`config.mk`:
```
export PLATFORM = asap7
export DESIGN_NAME = seg7_scan_display
export DESIGN_NICKNAME = d
export VERILOG_FILES = /design/src/rtl/seg7_scan_display.sv
export SDC_FILE = /design/constraint.sdc
export NUM_CORES = 1
export LEC_CHECK = 0
export BUFFER_PORTS_ARGS = -buffer_cell BUFx2_ASAP7_75t_R
export CAP_MARGIN = 5
export CELL_PAD_IN_SITES_DETAIL_PLACEMENT = 1
export CELL_PAD_IN_SITES_GLOBAL_PLACEMENT = 2
export CORE_MARGIN = 3
export CORE_UTILIZATION = 44
export CORNER = WC
export CTS_CLUSTER_DIAMETER = 10
export DETAILED_ROUTE_END_ITERATION = 10
export HOLD_SLACK_MARGIN = 10.0
export PLACE_DENSITY_LB_ADDON = 0.08
export SYNTH_ARGS = -nofsm -noshare
export SYNTH_HDL_FRONTEND = slang
export SYNTH_SLANG_ARGS = --single-unit
```
`constraint.sdc`:
```
# times in ps, capacitances in fF
create_clock -name clk -period 1160 [get_ports clk]
set_input_delay 116 -clock clk [delete_from_list [all_inputs] [get_ports clk]]
set_output_delay 116 -clock clk [all_outputs]
set_load 0.5 [all_outputs]
```
`src/rtl/seg7_scan_display.sv`:
```
// Multiplexed N-digit hex seven-segment scanner with frame-synchronous capture,
// per-digit decimal points, leading-zero blanking and an anode dead-time.
module seg7_scan_display #(
    parameter int N_DIGITS    = 4,
    parameter int DIV_COUNT   = 50000,
    parameter int DEAD_CYCLES = 1,
    parameter int ACTIVE_LOW  = 1
) (
    input  logic                  clk,
    input  logic                  rst,
    input  logic [4*N_DIGITS-1:0] value,
    input  logic [N_DIGITS-1:0]   dp_in,
    input  logic                  lz_blank,
    output logic [6:0]            hex,
    output logic                  dp,
    output logic [N_DIGITS-1:0]   AN,
    output logic                  frame_start
);

    localparam int CNT_W = (DIV_COUNT > 1) ? $clog2(DIV_COUNT) : 1;
    localparam int IDX_W = (N_DIGITS > 1) ? $clog2(N_DIGITS) : 1;
    localparam logic [CNT_W-1:0] CNT_MAX = CNT_W'(DIV_COUNT - 1);
    localparam logic [IDX_W-1:0] IDX_MAX = IDX_W'(N_DIGITS - 1);
    localparam logic POL = (ACTIVE_LOW != 0);

    function automatic logic [6:0] seg_decode(input logic [3:0] nib);
        logic [6:0] seg;
        case (nib)
            4'h0: seg = 7'h3F;
            4'h1: seg = 7'h06;
            4'h2: seg = 7'h5B;
            4'h3: seg = 7'h4F;
            4'h4: seg = 7'h66;
            4'h5: seg = 7'h6D;
            4'h6: seg = 7'h7D;
            4'h7: seg = 7'h07;
            4'h8: seg = 7'h7F;
            4'h9: seg = 7'h6F;
            4'hA: seg = 7'h77;
            4'hB: seg = 7'h7C;
            4'hC: seg = 7'h39;
            4'hD: seg = 7'h5E;
            4'hE: seg = 7'h79;
            default: seg = 7'h71;
        endcase
        return seg;
    endfunction

    logic [CNT_W-1:0]      r_cnt;
    logic [IDX_W-1:0]      r_idx;
    logic [4*N_DIGITS-1:0] r_val;
    logic [N_DIGITS-1:0]   r_dpin;
    logic                  r_lz;
    logic [6:0]            r_hex;
    logic                  r_dp;
    logic [N_DIGITS-1:0]   r_an;
    logic                  r_fs;

    logic                  w_cnt_wrap;
    logic                  w_capture;
    logic                  w_dead;
    logic [3:0]            w_nib;
    logic                  w_dp_bit;
    logic [N_DIGITS-1:0]   w_blank_mask;
    logic                  w_blank;
    logic [6:0]            w_seg;
    logic                  w_dp_lit;
    logic [N_DIGITS-1:0]   w_an_on;

    assign w_cnt_wrap = (r_cnt == CNT_MAX);
    assign w_capture  = w_cnt_wrap && (r_idx == IDX_MAX);
    assign w_dead     = (int'(r_cnt) < DEAD_CYCLES);

    // A digit above 0 is blanked only if it and every more-significant nibble is zero.
    always_comb begin
        w_blank_mask = '0;
        for (int k = 1; k < N_DIGITS; k++) begin
            w_blank_mask[k] = r_lz;
            for (int j = k; j < N_DIGITS; j++) begin
                if (r_val[j*4 +: 4] != 4'd0) begin
                    w_blank_mask[k] = 1'b0;
                end
            end
        end
    end

    always_comb begin
        w_nib    = 4'd0;
        w_dp_bit = 1'b0;
        w_blank  = 1'b0;
        w_an_on  = '0;
        for (int k = 0; k < N_DIGITS; k++) begin
            if (r_idx == IDX_W'(k)) begin
                w_nib      = r_val[k*4 +: 4];
                w_dp_bit   = r_dpin[k];
                w_blank    = w_blank_mask[k];
                w_an_on[k] = !w_dead;
            end
        end
        w_seg    = w_blank ? 7'h00 : seg_decode(w_nib);
        w_dp_lit = w_dp_bit && !w_blank;
    end

    always_ff @(posedge clk or posedge rst) begin
        if (rst) begin
            r_cnt  <= '0;
            r_idx  <= '0;
            r_val  <= '0;
            r_dpin <= '0;
            r_lz   <= 1'b0;
            r_hex  <= {7{POL}};
            r_dp   <= POL;
            r_an   <= {N_DIGITS{POL}};
            r_fs   <= 1'b0;
        end else begin
            r_cnt <= w_cnt_wrap ? '0 : r_cnt + 1'b1;
            if (w_cnt_wrap) begin
                r_idx <= (r_idx == IDX_MAX) ? '0 : r_idx + 1'b1;
            end
            // Shadow loads only at the frame boundary so a frame never mixes values.
            if (w_capture) begin
                r_val  <= value;
                r_dpin <= dp_in;
                r_lz   <= lz_blank;
            end
            r_hex <= w_seg ^ {7{POL}};
            r_dp  <= w_dp_lit ^ POL;
            r_an  <= w_an_on ^ {N_DIGITS{POL}};
            r_fs  <= (r_cnt == '0) && (r_idx == '0);
        end
    end

    assign hex         = r_hex;
    assign dp          = r_dp;
    assign AN          = r_an;
    assign frame_start = r_fs;

endmodule

```
[Word-level counts from Yosys, hierarchy flattened]
Memories as Yosys holds them, arrays and structs flattened.
Cells that the tools add are included.
W data, S select, Z words.
Storage, ports and cells
  bits in registers: 52
  memory bits (read-only): 112
  input port bits: 23
  output and inout port bits: 13
  logic and storage cells: 54
  memories kept: 1
Memory list
  (name not given): words 16, bits a word 7, read ports 1, clocked after memory_dff 0, wr ports 0, line 28  | case (nib)
Operators by class
  add/subtract/negate cells: 2
  $lt $le $gt $ge: 1
  equality and inequality tests: 4
  mux-type cells: 24
  bitwise logic cells: 3
  reductions and logical operators: 10
Operators by type and width (count)
  $mux W1: 17
  $add A16 B1 Y16 const B: 1
  $eq A16 B16 Y1 const B: 1
  $logic_not A16 Y1: 1
  $lt A16 B1 Y1 const B: 1
  $mux W16: 1
  $mux W4: 4
  $reduce_bool A4 Y1: 3
  $mux W7: 1
  $not A7 Y7: 1
  $eq A2 B2 Y1 const B: 2
  $not A4 Y4: 1
  $logic_and A1 B1 Y1: 3
  $add A2 B1 Y2 const B: 1
  $eq A2 B1 Y1 const B: 1
  $logic_not A1 Y1: 2
  $logic_not A2 Y1: 1
  $mux W2: 1
  $not A1 Y1: 1

[Logic depth before layout (Yosys ltp)]
Gate-level depths: netlist of the first run.
  word-level depth: 10
  gate-level depth with buffers: 7
  gate-level depth less buffers: 5

[Least setup slack after synthesis of the first run]
No wires, ideal clock.
  kind: register to register
  start: register r_cnt[0]
  end: register r_cnt[15]
  setup time: 33.9 ps
  arrival: 423.8 ps
  data required time: 1126.1 ps
  setup slack: 702.3 ps
  stages on the path, launching flop included: 7
  buffers on the path: 1
  clock period less this slack: 457.7 ps
  cells stage by stage: DFFASRHQNx1 -> OR4x1 -> BUFx3 -> OR3x1 -> OR4x1 -> XOR2x2 -> AND2x2
On the way
  cells in the longest elaborated chain, start to end: 2
  elaborated cells on any way between the ends: 3
  classes of those cells: add/sub (1); eq/ne (1); mux (1)
Ends and longest elaborated chain
  start: declaration: line 49  | logic [CNT_W-1:0] r_cnt;
  start signal: assignment: line 116  | r_cnt <= w_cnt_wrap ? '0 : r_cnt + 1'b1;
  $add A16 B1 Y16 or $eq A16 B16 Y1 (tied branches): line 116, 70
  $mux W16 *: line 116
Mark *: on every way between the ends. The rest lies on a longest branch, timed or not.
A chain may end at the register's enable or synchronous reset.

[Final worst setup path of the first run]
  start: register r_idx[1]
  end: register r_val[15]
On the way
  cells in the longest elaborated chain, start to end: 2
Ends and longest elaborated chain
  start: declaration: line 50  | logic [IDX_W-1:0] r_idx;
  start signal: assignment: line 118  | r_idx <= (r_idx == IDX_MAX) ? '0 : r_idx + 1'b1;
  $eq A2 B2 Y1: line 71  | assign w_capture = w_cnt_wrap && (r_idx == IDX_MAX);
  $logic_and A1 B1 Y1: line 71
  end signal: assignment: line 122  | r_val <= value;
  end: declaration: line 51  | logic [4*N_DIGITS-1:0] r_val;
Every way passes these cells.

==> run summary, run 1 <==
Across the VDD grid, the largest voltage drop is 0.000490 V. Xor and xnor area share after synthesis: 4.43%. The flow ran to the end, and the final reports show no timing, DRC or antenna violations. The count of synthesis-stage warnings from yosys was 1. Setup repair after global routing left no endpoint under its margin. In the finished design, the share of the clock period the worst path needs comes to 53.9%. After Yosys synthesis, full adders, half adders and majority gates account for 0.330% of the synthesized area. In this run switching power makes up 32.5% of total power. The logs give 2 for the number of buffers on the longest clock path and 0 for the final-report hold violation count. In the synthesized netlist the async set-or-reset flop fraction comes to 100%. For the worst setup path, the data arrival time is 686 ps.

The switching power of the nets is 14.8 uW. In the synthesized netlist the dominant register cell turns out to be DFFASRHQNx1. Before antenna repair, the detailed router went through 2 iterations. STA classifies the critical path endpoint as a register.

Post-CTS timing repair inserted 0 buffers for setup. The global-route total usage across every layer is 3.85%, and the number of different library cells in the post-synthesis netlist is 30. The final layout contains routed wiring with a total length of 754 um.

The critical path starts at r_idx[1]. The number of buffers created by CTS is 5, and the number of maximum-capacitance violations is 0. Hold repair after CTS inserted 0 buffers. The critical setup path kind was reg -> reg. After synthesis the cells add up to 39.8 sq um.

Summing the sequential cell areas from Yosys gives 49.5% of the chip area. The repair_antennas step left the layout with diodes totalling 0. The data required time of the worst path was 1221 ps; the relative contribution of sequential cells to total power was 53.3%.

A synthesized cell averages 0.159 sq um. The internal portion of the total power is 30.3 uW. Row generation in the floorplan step produced 34 rows. The maximum number of pins on one net before global-route repair is 29, and the number of storage elements in the synthesis netlist is 52. Overall die area: 241 sq um. The tightest slew margin relative to the limit is 33.4%, and the worst clock skew is 10.5 ps.

In this run the count of I/O pins placed on the die edge is 36. The share of total power in the clock network came out at 39.7%. For the number of cells upsized or downsized after cts, the log shows 0.

After routing, the total negative slack on setup checks comes to 0 ps. The tools report the core outline area as 86.8 sq um. Number of global-route vias before repair: 2401. The largest fanout on the critical path came out at 26.

For this run, global-route usage on M2 was measured as 8.76%. The detail route stage leaves a number of antenna-violating nets equal to 0. Compared with the post-synthesis result, the final layout area differs by 16.0%.

Post-DP HPWL: 591 um. Cell accounting for the most synthesized area: DFFASRHQNx1. By count the netlist is led by DFFASRHQNx1, NAND2x1, INVx1.

The CTS sink count is 52, and the max-slew violation total from the final report is 0. The clock period could shrink to 625 ps. For the final global-route overflow total, the log shows 0.

By instance count, the leading cell after synthesis is DFFASRHQNx1. Synthesis produced a netlist whose cell count is 250. The worst hold path begins at value[7]. For the pin with the worst max-slew slack, the measured transition is 213 ps. The synthesized netlist devotes 19.6% of its cell area to compound gates. The H-tree was split into 2 levels. Setup slack closes at 535 ps. Clock latency on the worst-skew pair, taken at its later pin, is 87 ps. Input and output buffers added on the ports amount to 35. TritonCTS built the clock tree. The fill cell instance count of the final layout was 595. Timing analysis after detailed placement gives a worst setup slack of 547 ps. The clock transition at the registers of the reported paths came out at 72 ps. Cells with a size suffix above 1 make up 35.6% of the layout. After synthesis, the largest family of logic cells by area is simple AND/OR/NAND/NOR gates. Using the TritonRoute via totals, the vias-per-cell ratio works out to 6.16. The die is 15.5 um tall. After detailed routing, the number of remaining DRC violations is 0. The number of failing setup endpoints in the final timing report is 0, and the die extent in x is 15.5 um. The share of synthesized area in the top cell type comes to 49.5%. After detailed routing, the average wire length per cell comes to 1.88 um. Busiest metal layer after global routing: M2.

Based on the critical path, the design can be clocked at up to 1600 MHz. After synthesis, the cell types taking the most area are DFFASRHQNx1, NAND2x1, OA21x2. The master cell of the clock root buffer was BUFx2. The ratio of total power to cell area was 990 nW/um^2.

Summing the areas of all and, or, nand and nor instances in the mapped netlist gives 20.4% of the synthesized area. Startpoint of the most critical register-to-register path: r_idx[1]. Routability-driven placement finished with a final weighted congestion of 0.542. In this run, the combinational gates consume 7.0% of the power. The detailed router placed 2475 vias in this run. The M4 layer usage reported by global route came out at 2.45%. The first global-routing pass estimated 1.23 mm of wire. M3 track utilization from global routing: 6.64%. The startpoint type of the worst setup path is a register.

Number of nets in the layout: 356. The logs give 45.9% for the starting utilization of the core area and 0.516 uW for the leakage power figure. The detailed router finished its first iteration with 57 violations. Class of the tightest hold or removal check: in -> reg.
[power groups by stage]
stage / Sequential [uW] / Combinational, uW / Clock (uW)
5_1_grt: 24.3 / 3.51 / 19.8
3_3_place_gp: 25.2 / 3.18 / 0
6_report: 24.3 / 3.20 / 18.1
2_1_floorplan: 25.2 / 1.94 / 0
4_1_cts: 24.3 / 3.20 / 18.6
3_5_place_dp: 25.2 / 3.20 / 0
[logic make-up (layout without fill, tap and decap cells)]
logic type	count (synthesis)	count (layout)
fa+ha+maj	1	1
flops	52	52
buf+inv	36	69
simple gates	90	90
xor+xnor	11	11
compound gates	59	59
other cells	1	52
[flip-flops by register name, indices dropped and copies added (netlist names)]
name,flops
r_val,16
frame_start,1
r_cnt,16
r_lz,1
dp,1
r_dpin,4
AN,4
hex,7
r_idx,2
[through the flow]
step | utilization (%) | hold slack, ps | cell area [sq um] | total power (uW) | instances
after global routing | 53.2 | 36.8 | 46.1 | 47.6 | 402
after global placement | 52.5 | 93.3 | 45.5 | 28.4 | 394
after floorplan | - | 90.0 | 42.0 | 27.1 | 301
after detailed placement | 52.5 | 95.5 | 45.5 | 28.4 | 394
final | 53.2 | 47.9 | 46.1 | 45.7 | 402
after CTS | 53.2 | 44.3 | 46.1 | 46.1 | 402
[path summary, 6_finish.rpt]
check	end	depth (start not counted)	slack, ps
worst max-delay path	r_val[15]	5	535
worst min-delay path	r_val[7]	2	48
worst max register to register	r_val[15]	5	535
worst min register to register	r_cnt[0]	0	93
max in group asynchronous	AN[0]	3	854
min in group asynchronous	frame_start	2	65
[area by class of cell]
class	count	area [sq um]	share of cell area (%)
clock buffers	7	0.510	1.11
clock inverters	1	0.102	0.221
inverters	24	1.06	2.31
multi-input cells	161	17.8	38.6
flip-flops and latches	52	19.7	42.7
well taps	68	1.98	4.30
tie cells	52	2.27	4.93
repair buffers	37	2.70	5.85
[metal layers]
metal	share of wire, %	wire length [um]	vias up
M1	-	-	968
M2	42	317	1400
M3	43	323	93
M4	12	91	14
M5	2.9	22	0
M6	0	0	0
M7	0	0	-
[worst max-delay path, cell delays in order (launching register included)]
cell and delay, ps:
DFFASRHQNx1 184, OR2x2 70, OR5x1 145, BUFx2 118
NAND2x1 36, OA21x2 38
[placed cells by master (no fill, tap or decap)]
cell,count
AND2x2,13
AND3x1,12
AND4x1,6
AND5x1,1
AO211x2,8
AO21x1,6
AO221x1,2
AO31x2,1
AOI211x1,3
AOI21x1,1
AOI22x1,1
BUFx2,44
DFFASRHQNx1,52
INVx1,23
INVx2,1
INVx5,1
MAJx2,1
NAND2x1,32
NOR2x1,3
OA211x2,10
OA21x2,23
OA31x2,1
OAI21x1,3
OR2x2,5
OR3x1,10
OR4x1,7
OR5x1,1
TIEHIx1,52
XNOR2x2,3
XOR2x2,8
Note: power is estimated with default switching activity, not from simulation.
==> inputs of run 2 (changes only) <==
- CORE_UTILIZATION: 44 -> 37
- clock period: 1160 -> 530 ps (I/O delays scaled with it)
==> run 2 against run 1 <==
  * Wire length rose by 0.80%
  * Non-clock buffer count increased by 45
  * Worst setup slack got worse by 510 ps
  * Combinational power rose to 3.3 times the previous value
  * Largest cell class unchanged
==> run summary, run 2 (synthesized netlist as in run 1, its figures left out) <==
The number of global-route vias before repair came out at 2459 (+2.4%). The clock transition at the registers of the reported paths is 78 ps (+6 ps), and the multi-input combinational cell area is 17.8 sq um (unchanged). The CTS sink count was 52 (unchanged); the leakage power figure was 0.567 uW (+9.8%).

The routed length per instance is 1.68 um (-11%). Die extent in x: 16.4 um (+5.6%). The number of maximum-capacitance violations came out at 0 (unchanged).

The tools report the startpoint type of the worst setup path as a register. Post-DP HPWL: 565 um (-4.4%). In this design, the largest share of critical-path delay is due to simple AND/OR/NAND/NOR gates.

In this run the critical register-to-register path is launched from r_cnt[1]. For the minimum setup slack among reg-to-reg paths, the log shows 30 ps (-505 ps). The largest fanout on the critical path is 42 (+62%), and the worst clock skew is 12.2 ps (+1.71 ps). The ratio of total power to cell area is 2180 nW/um^2 (+120%). The logs give 268 sq um (+11%) for the overall die area and 0 (unchanged) for the remaining antenna violation count after routing. The tools report the starting utilization of the core area as 38.6% (-7.2 points). Number of nets in the layout: 401 (+13%). The achievable frequency is 2000 MHz (+25%), and the cell count of the worst reg-to-reg path is 5 (unchanged).

The logs give 3.55% (-0.31 points) for the global-route total usage across every layer and 53 (+83%) for the maximum number of pins on one net before global-route repair. The largest stage delay on the critical path is 133 ps (-51 ps). The area growth from synthesis to final layout was 25.1%. The tree is rooted in a BUFx2. The transition time at the pin with the least slew margin is 251 ps (+38.2 ps), and the fill cell instance count of the final layout is 687 (+15%).

Final critical path time including I/O delays and setup: 500 ps (-125 ps). The share of the clock period used by the worst path after layout works out to 94.4% (+41 points). Final wirelength: 760 um (+0.80%). The insertion delay to the later sink of the worst-skew pair is 91 ps (+5 ps).

The tools report the number of buffers created by CTS as 5 (unchanged). The number of buffers and inverters on the critical path came out at 1 (unchanged). The tools report the tightest slew margin relative to the limit as 21.5% (-12 points). TritonCTS built the clock tree. Arrival time at the worst endpoint: 563 ps (-123 ps). The run finished with clean final reports. Final-report hold violation count: 0 (unchanged). The logs give 47 (-18%) for the starting DRC count in detailed routing and 2 (unchanged) for the number of buffers on the longest clock path. The startpoint of the worst setup timing path is r_cnt[1]. The max-slew violation total from the final report is 0 (unchanged). The run gives 0 (unchanged) as the number of cells upsized or downsized after cts. The weighted congestion reported at the end of routability-driven placement came out at 0.523 (-3.4%).

The detailed-routing iteration count for the pre-antenna-repair pass is 4 (+2). Setup repair after global routing left no endpoint under its margin. Leaving out fill and tap cells, the most frequent cell in the layout is BUFx2.

Number of failing setup endpoints in the final timing report: 0 (unchanged). The share of final-layout standard cells stronger than drive strength 1 is 43.3% (+7.6 points), and the final global-route overflow total is 0 (unchanged). The count of input and output buffers works out to 35 (unchanged). Traced cell by cell, the critical path runs through OR4x1, OR5x1, BUFx5, NAND2x1, OA21x2. The via density per instance works out to 5.83 (-5.3%). The total area of sequential cells came out at 19.7 sq um (unchanged). The tools report the worst voltage drop across the vdd grid as 0.000998 V (+100%). The worst hold path belongs to the class in -> async. Nature of the critical path endpoint: a register.

The core outline area is 103 sq um (+19%). The total via count in the routed design came out at 2641 (+6.7%). Antenna cell count: 0 (unchanged). The number of ports placed on the die boundary is 36 (unchanged), and the height of the die is 16.4 um (+5.6%). The tools report the data required time of the worst path as 593 ps (-628 ps). In the layout the commonest cells are BUFx2, DFFASRHQNx1, TIEHIx1. The number of cells on the critical path was 5 (unchanged); the buffer count from post-CTS setup fixing was 0 (unchanged).

The global-route wire length before repair was 1.24 mm (+0.73%). The tools report the final cell utilization of the core as 48.3% (-4.9 points). The number of remaining DRC errors is 0 (unchanged), and the H-tree level count is 2 (unchanged). The number of rows in the core area came out at 37 (+8.8%). For this design, the slowest cell found on the critical path is DFFASRHQNx1.

The critical setup path kind is reg -> reg. The run gives 0 ps (unchanged) as the total negative setup slack. In this run the critical register-to-register path is captured at r_dpin[0].
## run 2: cell types whose count changed in the layout (fill, tap and decap cells not counted), sizes merged
| cell | before | now |
|---|---|---|
| BUF | 44 | 88 |
| INV | 25 | 26 |
## run 2: final cells by class
type                            count  area share, %
Sequential cell                    52           39.6
Multi-Input combinational cell    161           35.8
Timing Repair Buffer               82           12.1
Tie cell                           52           4.57
Tap cell                           74           4.34
Inverter                           24           2.17
Clock buffer                        6           1.14
Clock inverter                      2          0.322
## run 2: per-stage QoR
step	cell area [sq um]	total power, uW	hold WS (ps)	cells	setup WS (ps)
after detailed placement	46.0	61.4	93.7	403	52.1
after floorplan	42.0	58.8	67.8	301	72.3
final	49.8	109	12.2	453	29.8
after global routing	49.8	113	11.1	453	12.0
after global placement	46.0	61.5	93.4	403	58.4
after CTS	49.8	110	12.6	453	33.8
## run 2: worst max-delay path by stage
stage,endpoint,slack (ps)
floorplan,r_cnt[15],72
global placement,r_dpin[1],58
detailed placement,r_cnt[15],52
CTS,r_val[12],34
global route,r_val[12],12
finish,r_dpin[0],30
## run 2: where the power goes
part | internal (uW) | switching, uW
clock network | 15.4 | 29.6
logic | 4.73 | 5.26
registers | 53.1 | 0
total | 73.2 | 34.9
## run 2: what timing repair did
item / CTS / global route
setup endpoints to repair: 0 / 0
endpoints found under the hold margin: 21 / 0
hold buffers: 42 / 0
## run 2: metal layers
metal / vias to the layer above / wire [um] / track usage, %
M7: - / 0 / 0
M6: 0 / 0 / 0
M5: 0 / 27 / 1.22
M4: 18 / 79 / 2.14
M3: 93 / 320 / 5.92
M2: 1472 / 333 / 8.26
M1: 1058 / - / -
==> inputs of run 3 (changes only) <==
- CORE_ASPECT_RATIO: not set -> 0.7
- SKIP_CTS_REPAIR_TIMING: not set -> 1
==> run 3 against run 2 <==
  * Worst setup slack gained 18 ps
  * Critical path depth stayed put
  * Final area down 3.3%
  * Global-route usage is essentially flat
  * Flip-flop and latch count unchanged
  * Largest cell class unchanged
  * First-iteration DRC count grew 49%
  * Non-clock buffer count down 22
  * Highest routed layer unchanged
  * Clock power up 14%
  * Via count is 1.7% lower
  * Combinational power is 19% lower
==> run summary, run 3 (synthesized netlist as in run 1, its figures left out) <==
The run finished with clean final reports. The final wirelength was 781 um (+2.8%); the ratio of total power to cell area was 2350 nW/um^2 (+7.6%). Starting DRC count in detailed routing: 70 (+49%). The antenna cell count is 0 (unchanged), and the cell count of the worst reg-to-reg path is 5 (unchanged). The run gives 38.4% (-0.17 points) as the starting utilization of the core area. The via density per instance came out at 6.20 (+6.3%).

The logs give 2596 (-1.7%) for the total via count in the routed design and 36 (unchanged) for the number of ports placed on the die boundary. The clock transition at the registers of the reported paths works out to 42 ps (-36 ps). The most numerous cell type found on the critical path is OR4x1.

In this run the worst setup path terminates at r_cnt[15]. The share of final-layout standard cells stronger than drive strength 1 came out at 39.8% (-3.5 points). Number of maximum-capacitance violations: 0 (unchanged). The tools report the master cell of the clock root buffer as BUFx4. The worst hold path passes through 3 cells. In this run the critical register-to-register path is launched from r_cnt[1]. The number of cells in the design after placement came out at 390 (-3.2%). The number of buffers and inverters on the critical path came out at 0 (-1). The tightest slew margin relative to the limit was 18.5% (-3.0 points); the relative contribution of sequential cells to total power was 47.1% (-1.8 points).

The run gives 7.5% (-2.1 points) as the combinational group share of total power. The number of buffers created by CTS is 5 (unchanged), and the H-tree level count is 2 (unchanged). The die extent in x is 18.4 um (+12%). The logs give 0.554 uW (-2.2%) for the leakage power figure and 2070 MHz (+3.7%) for the achievable frequency. The worst clock skew is 6.36 ps (-5.81 ps). Core outline area: 104 sq um (+0.45%). The min-delay analysis places its worst path in the category in -> reg. Global-route wire length before repair: 1.24 mm (-0.40%).

The run gives 3.56% (+0.015 points) as the global-route total usage across every layer. Setup repair after global routing left no endpoint under its margin. The top cell types in the final layout, fill and taps aside, are BUFx2, DFFASRHQNx1, TIEHIx1. The number of nets in the layout was 379 (-5.5%); the internal power consumption was 80.2 uW (+9.6%). Share of the clock period used by the worst path after layout: 91.0% (-3.3 points). For the number of remaining DRC errors, the log shows 0 (unchanged). The switching part of the total power works out to 28.5% (-3.5 points). The slowest library cell on the worst path was DFFASRHQNx1.

The signal on the critical path passes through OR4x1, OR3x1, OR4x1, XOR2x2, AND2x2. The worst register-to-register path ends at r_cnt[15]. The weighted congestion reported at the end of routability-driven placement is 0.530 (+1.3%), and the largest fanout on the critical path is 8 (-81%).

The tools report the worst voltage drop across the vdd grid as 0.00101 V (+1.3%). STA classifies the critical path startpoint as a register. The critical path starts at r_cnt[1].

The remaining antenna violation count after routing came out at 0 (unchanged). The number of failing setup endpoints in the final timing report was 0 (unchanged). The final global-route overflow total was 0 (unchanged).

The transition time at the pin with the least slew margin was 261 ps (+9.73 ps). The switching power of the nets was 32.3 uW (-7.4%); the count of input and output buffers was 35 (unchanged). Minimum setup slack among reg-to-reg paths: 48 ps (+18 ps).

The max-slew violation total from the final report is 0 (unchanged), and the insertion delay to the later sink of the worst-skew pair is 85 ps (-7 ps). The height of the die works out to 14.7 um (-10%). The tools report the number of global-route vias before repair as 2282 (-7.2%).

The area growth from synthesis to final layout is 21.0%. The post-DP HPWL was 592 um (+4.7%); the share of total power in the clock network was 45.5% (+4.0 points). The final critical path time including I/O delays and setup came out at 482 ps (-17.7 ps). Final-report hold violation count: 0 (unchanged). The tools report the nature of the critical path endpoint as a register. The total negative setup slack is 0 ps (unchanged). TritonCTS built the clock tree.

Leaving out fill and tap cells, the most frequent cell in the layout is BUFx2. CTS sink count: 52 (unchanged). Broken down by cell family, the worst path's largest delay share belongs to simple AND/OR/NAND/NOR gates.

The detailed-routing iteration count for the pre-antenna-repair pass is 3 (-1), and the number of buffers on the longest clock path is 2 (unchanged). The overall die area was 270 sq um (+0.74%); the number of standard cells in the layout, taps in and fillers out was 419 (-7.5%). The largest stage delay on the critical path is 123 ps (-10 ps). The number of cells on the critical path was 5 (unchanged). Arrival time at the worst endpoint: 542 ps (-21 ps).

The maximum number of pins on one net before global-route repair is 53 (unchanged). For the data required time of the worst path, the log shows 589 ps (-4 ps). The routed length per instance works out to 1.86 um (+11%). The number of rows in the core area is 31 (-16%). The critical setup path kind was reg -> reg.
==> run 3: changes by cell type in the layout (fill, tap and decap cells not counted), sizes merged <==
cell	delta
BUF	-21
INV	-1
==> run 3: layout make-up <==
cell class | count | area, sq um
Clock buffer | 7 | 0.860
Clock inverter | 1 | 0.0729
Fill cell | 687 | 55.4
Inverter | 24 | 1.08
Multi-Input combinational cell | 161 | 17.8
Sequential cell | 52 | 19.7
Tap cell | 62 | 1.81
Tie cell | 52 | 2.27
Timing Repair Buffer | 60 | 4.52
==> run 3: through the flow <==
stage / area [sq um] / hold WS (ps) / setup slack, ps / power (uW) / util (%)
6_report: 48.1 / 21.1 / 47.5 / 113 / 46.5
5_1_grt: 48.1 / 15.4 / 32.4 / 118 / 46.5
4_1_cts: 46.6 / -8.33 / 46.3 / 113 / 45.0
3_5_place_dp: 45.7 / 93.6 / 52.7 / 61.5 / 44.1
3_3_place_gp: 45.7 / 93.2 / 56.5 / 61.5 / 44.1
2_1_floorplan: 42.0 / 67.8 / 72.3 / 58.8 / -
==> run 3: worst register-to-register path: cells and delay by family (launching register included) <==
kind	cells	stage delay (ps)
xor+xnor	1	55
flops	1	123
simple gates	4	279
==> run 3: worst min path at each step <==
stage                   start        end
floorplan            dp_in[0]  r_dpin[0]
global placement     value[7]   r_val[7]
detailed placement   value[1]   r_val[1]
CTS                  value[1]   r_val[1]
global route        value[12]  r_val[12]
finish               value[1]   r_val[1]
==> run 3: power groups by stage <==
stage	logic [uW]	clock network [uW]	registers, uW
3_5_place_dp	6.44	0	55.0
5_1_grt	9.15	55.9	53.2
6_report	8.44	51.4	53.2
4_1_cts	6.44	53.4	53.2
2_1_floorplan	3.78	0	55.1
3_3_place_gp	6.42	0	55.0
==> run 3: metal layers <==
metal	global-route usage (%)	routed length, um	vias up	share of wire [%]
M5	0.934	23	0	2.9
M7	0	0	-	0
M6	0	0	0	0
M3	5.43	305	82	39
M2	8.73	370	1482	47
M1	-	-	1014	-
M4	2.49	81	18	10
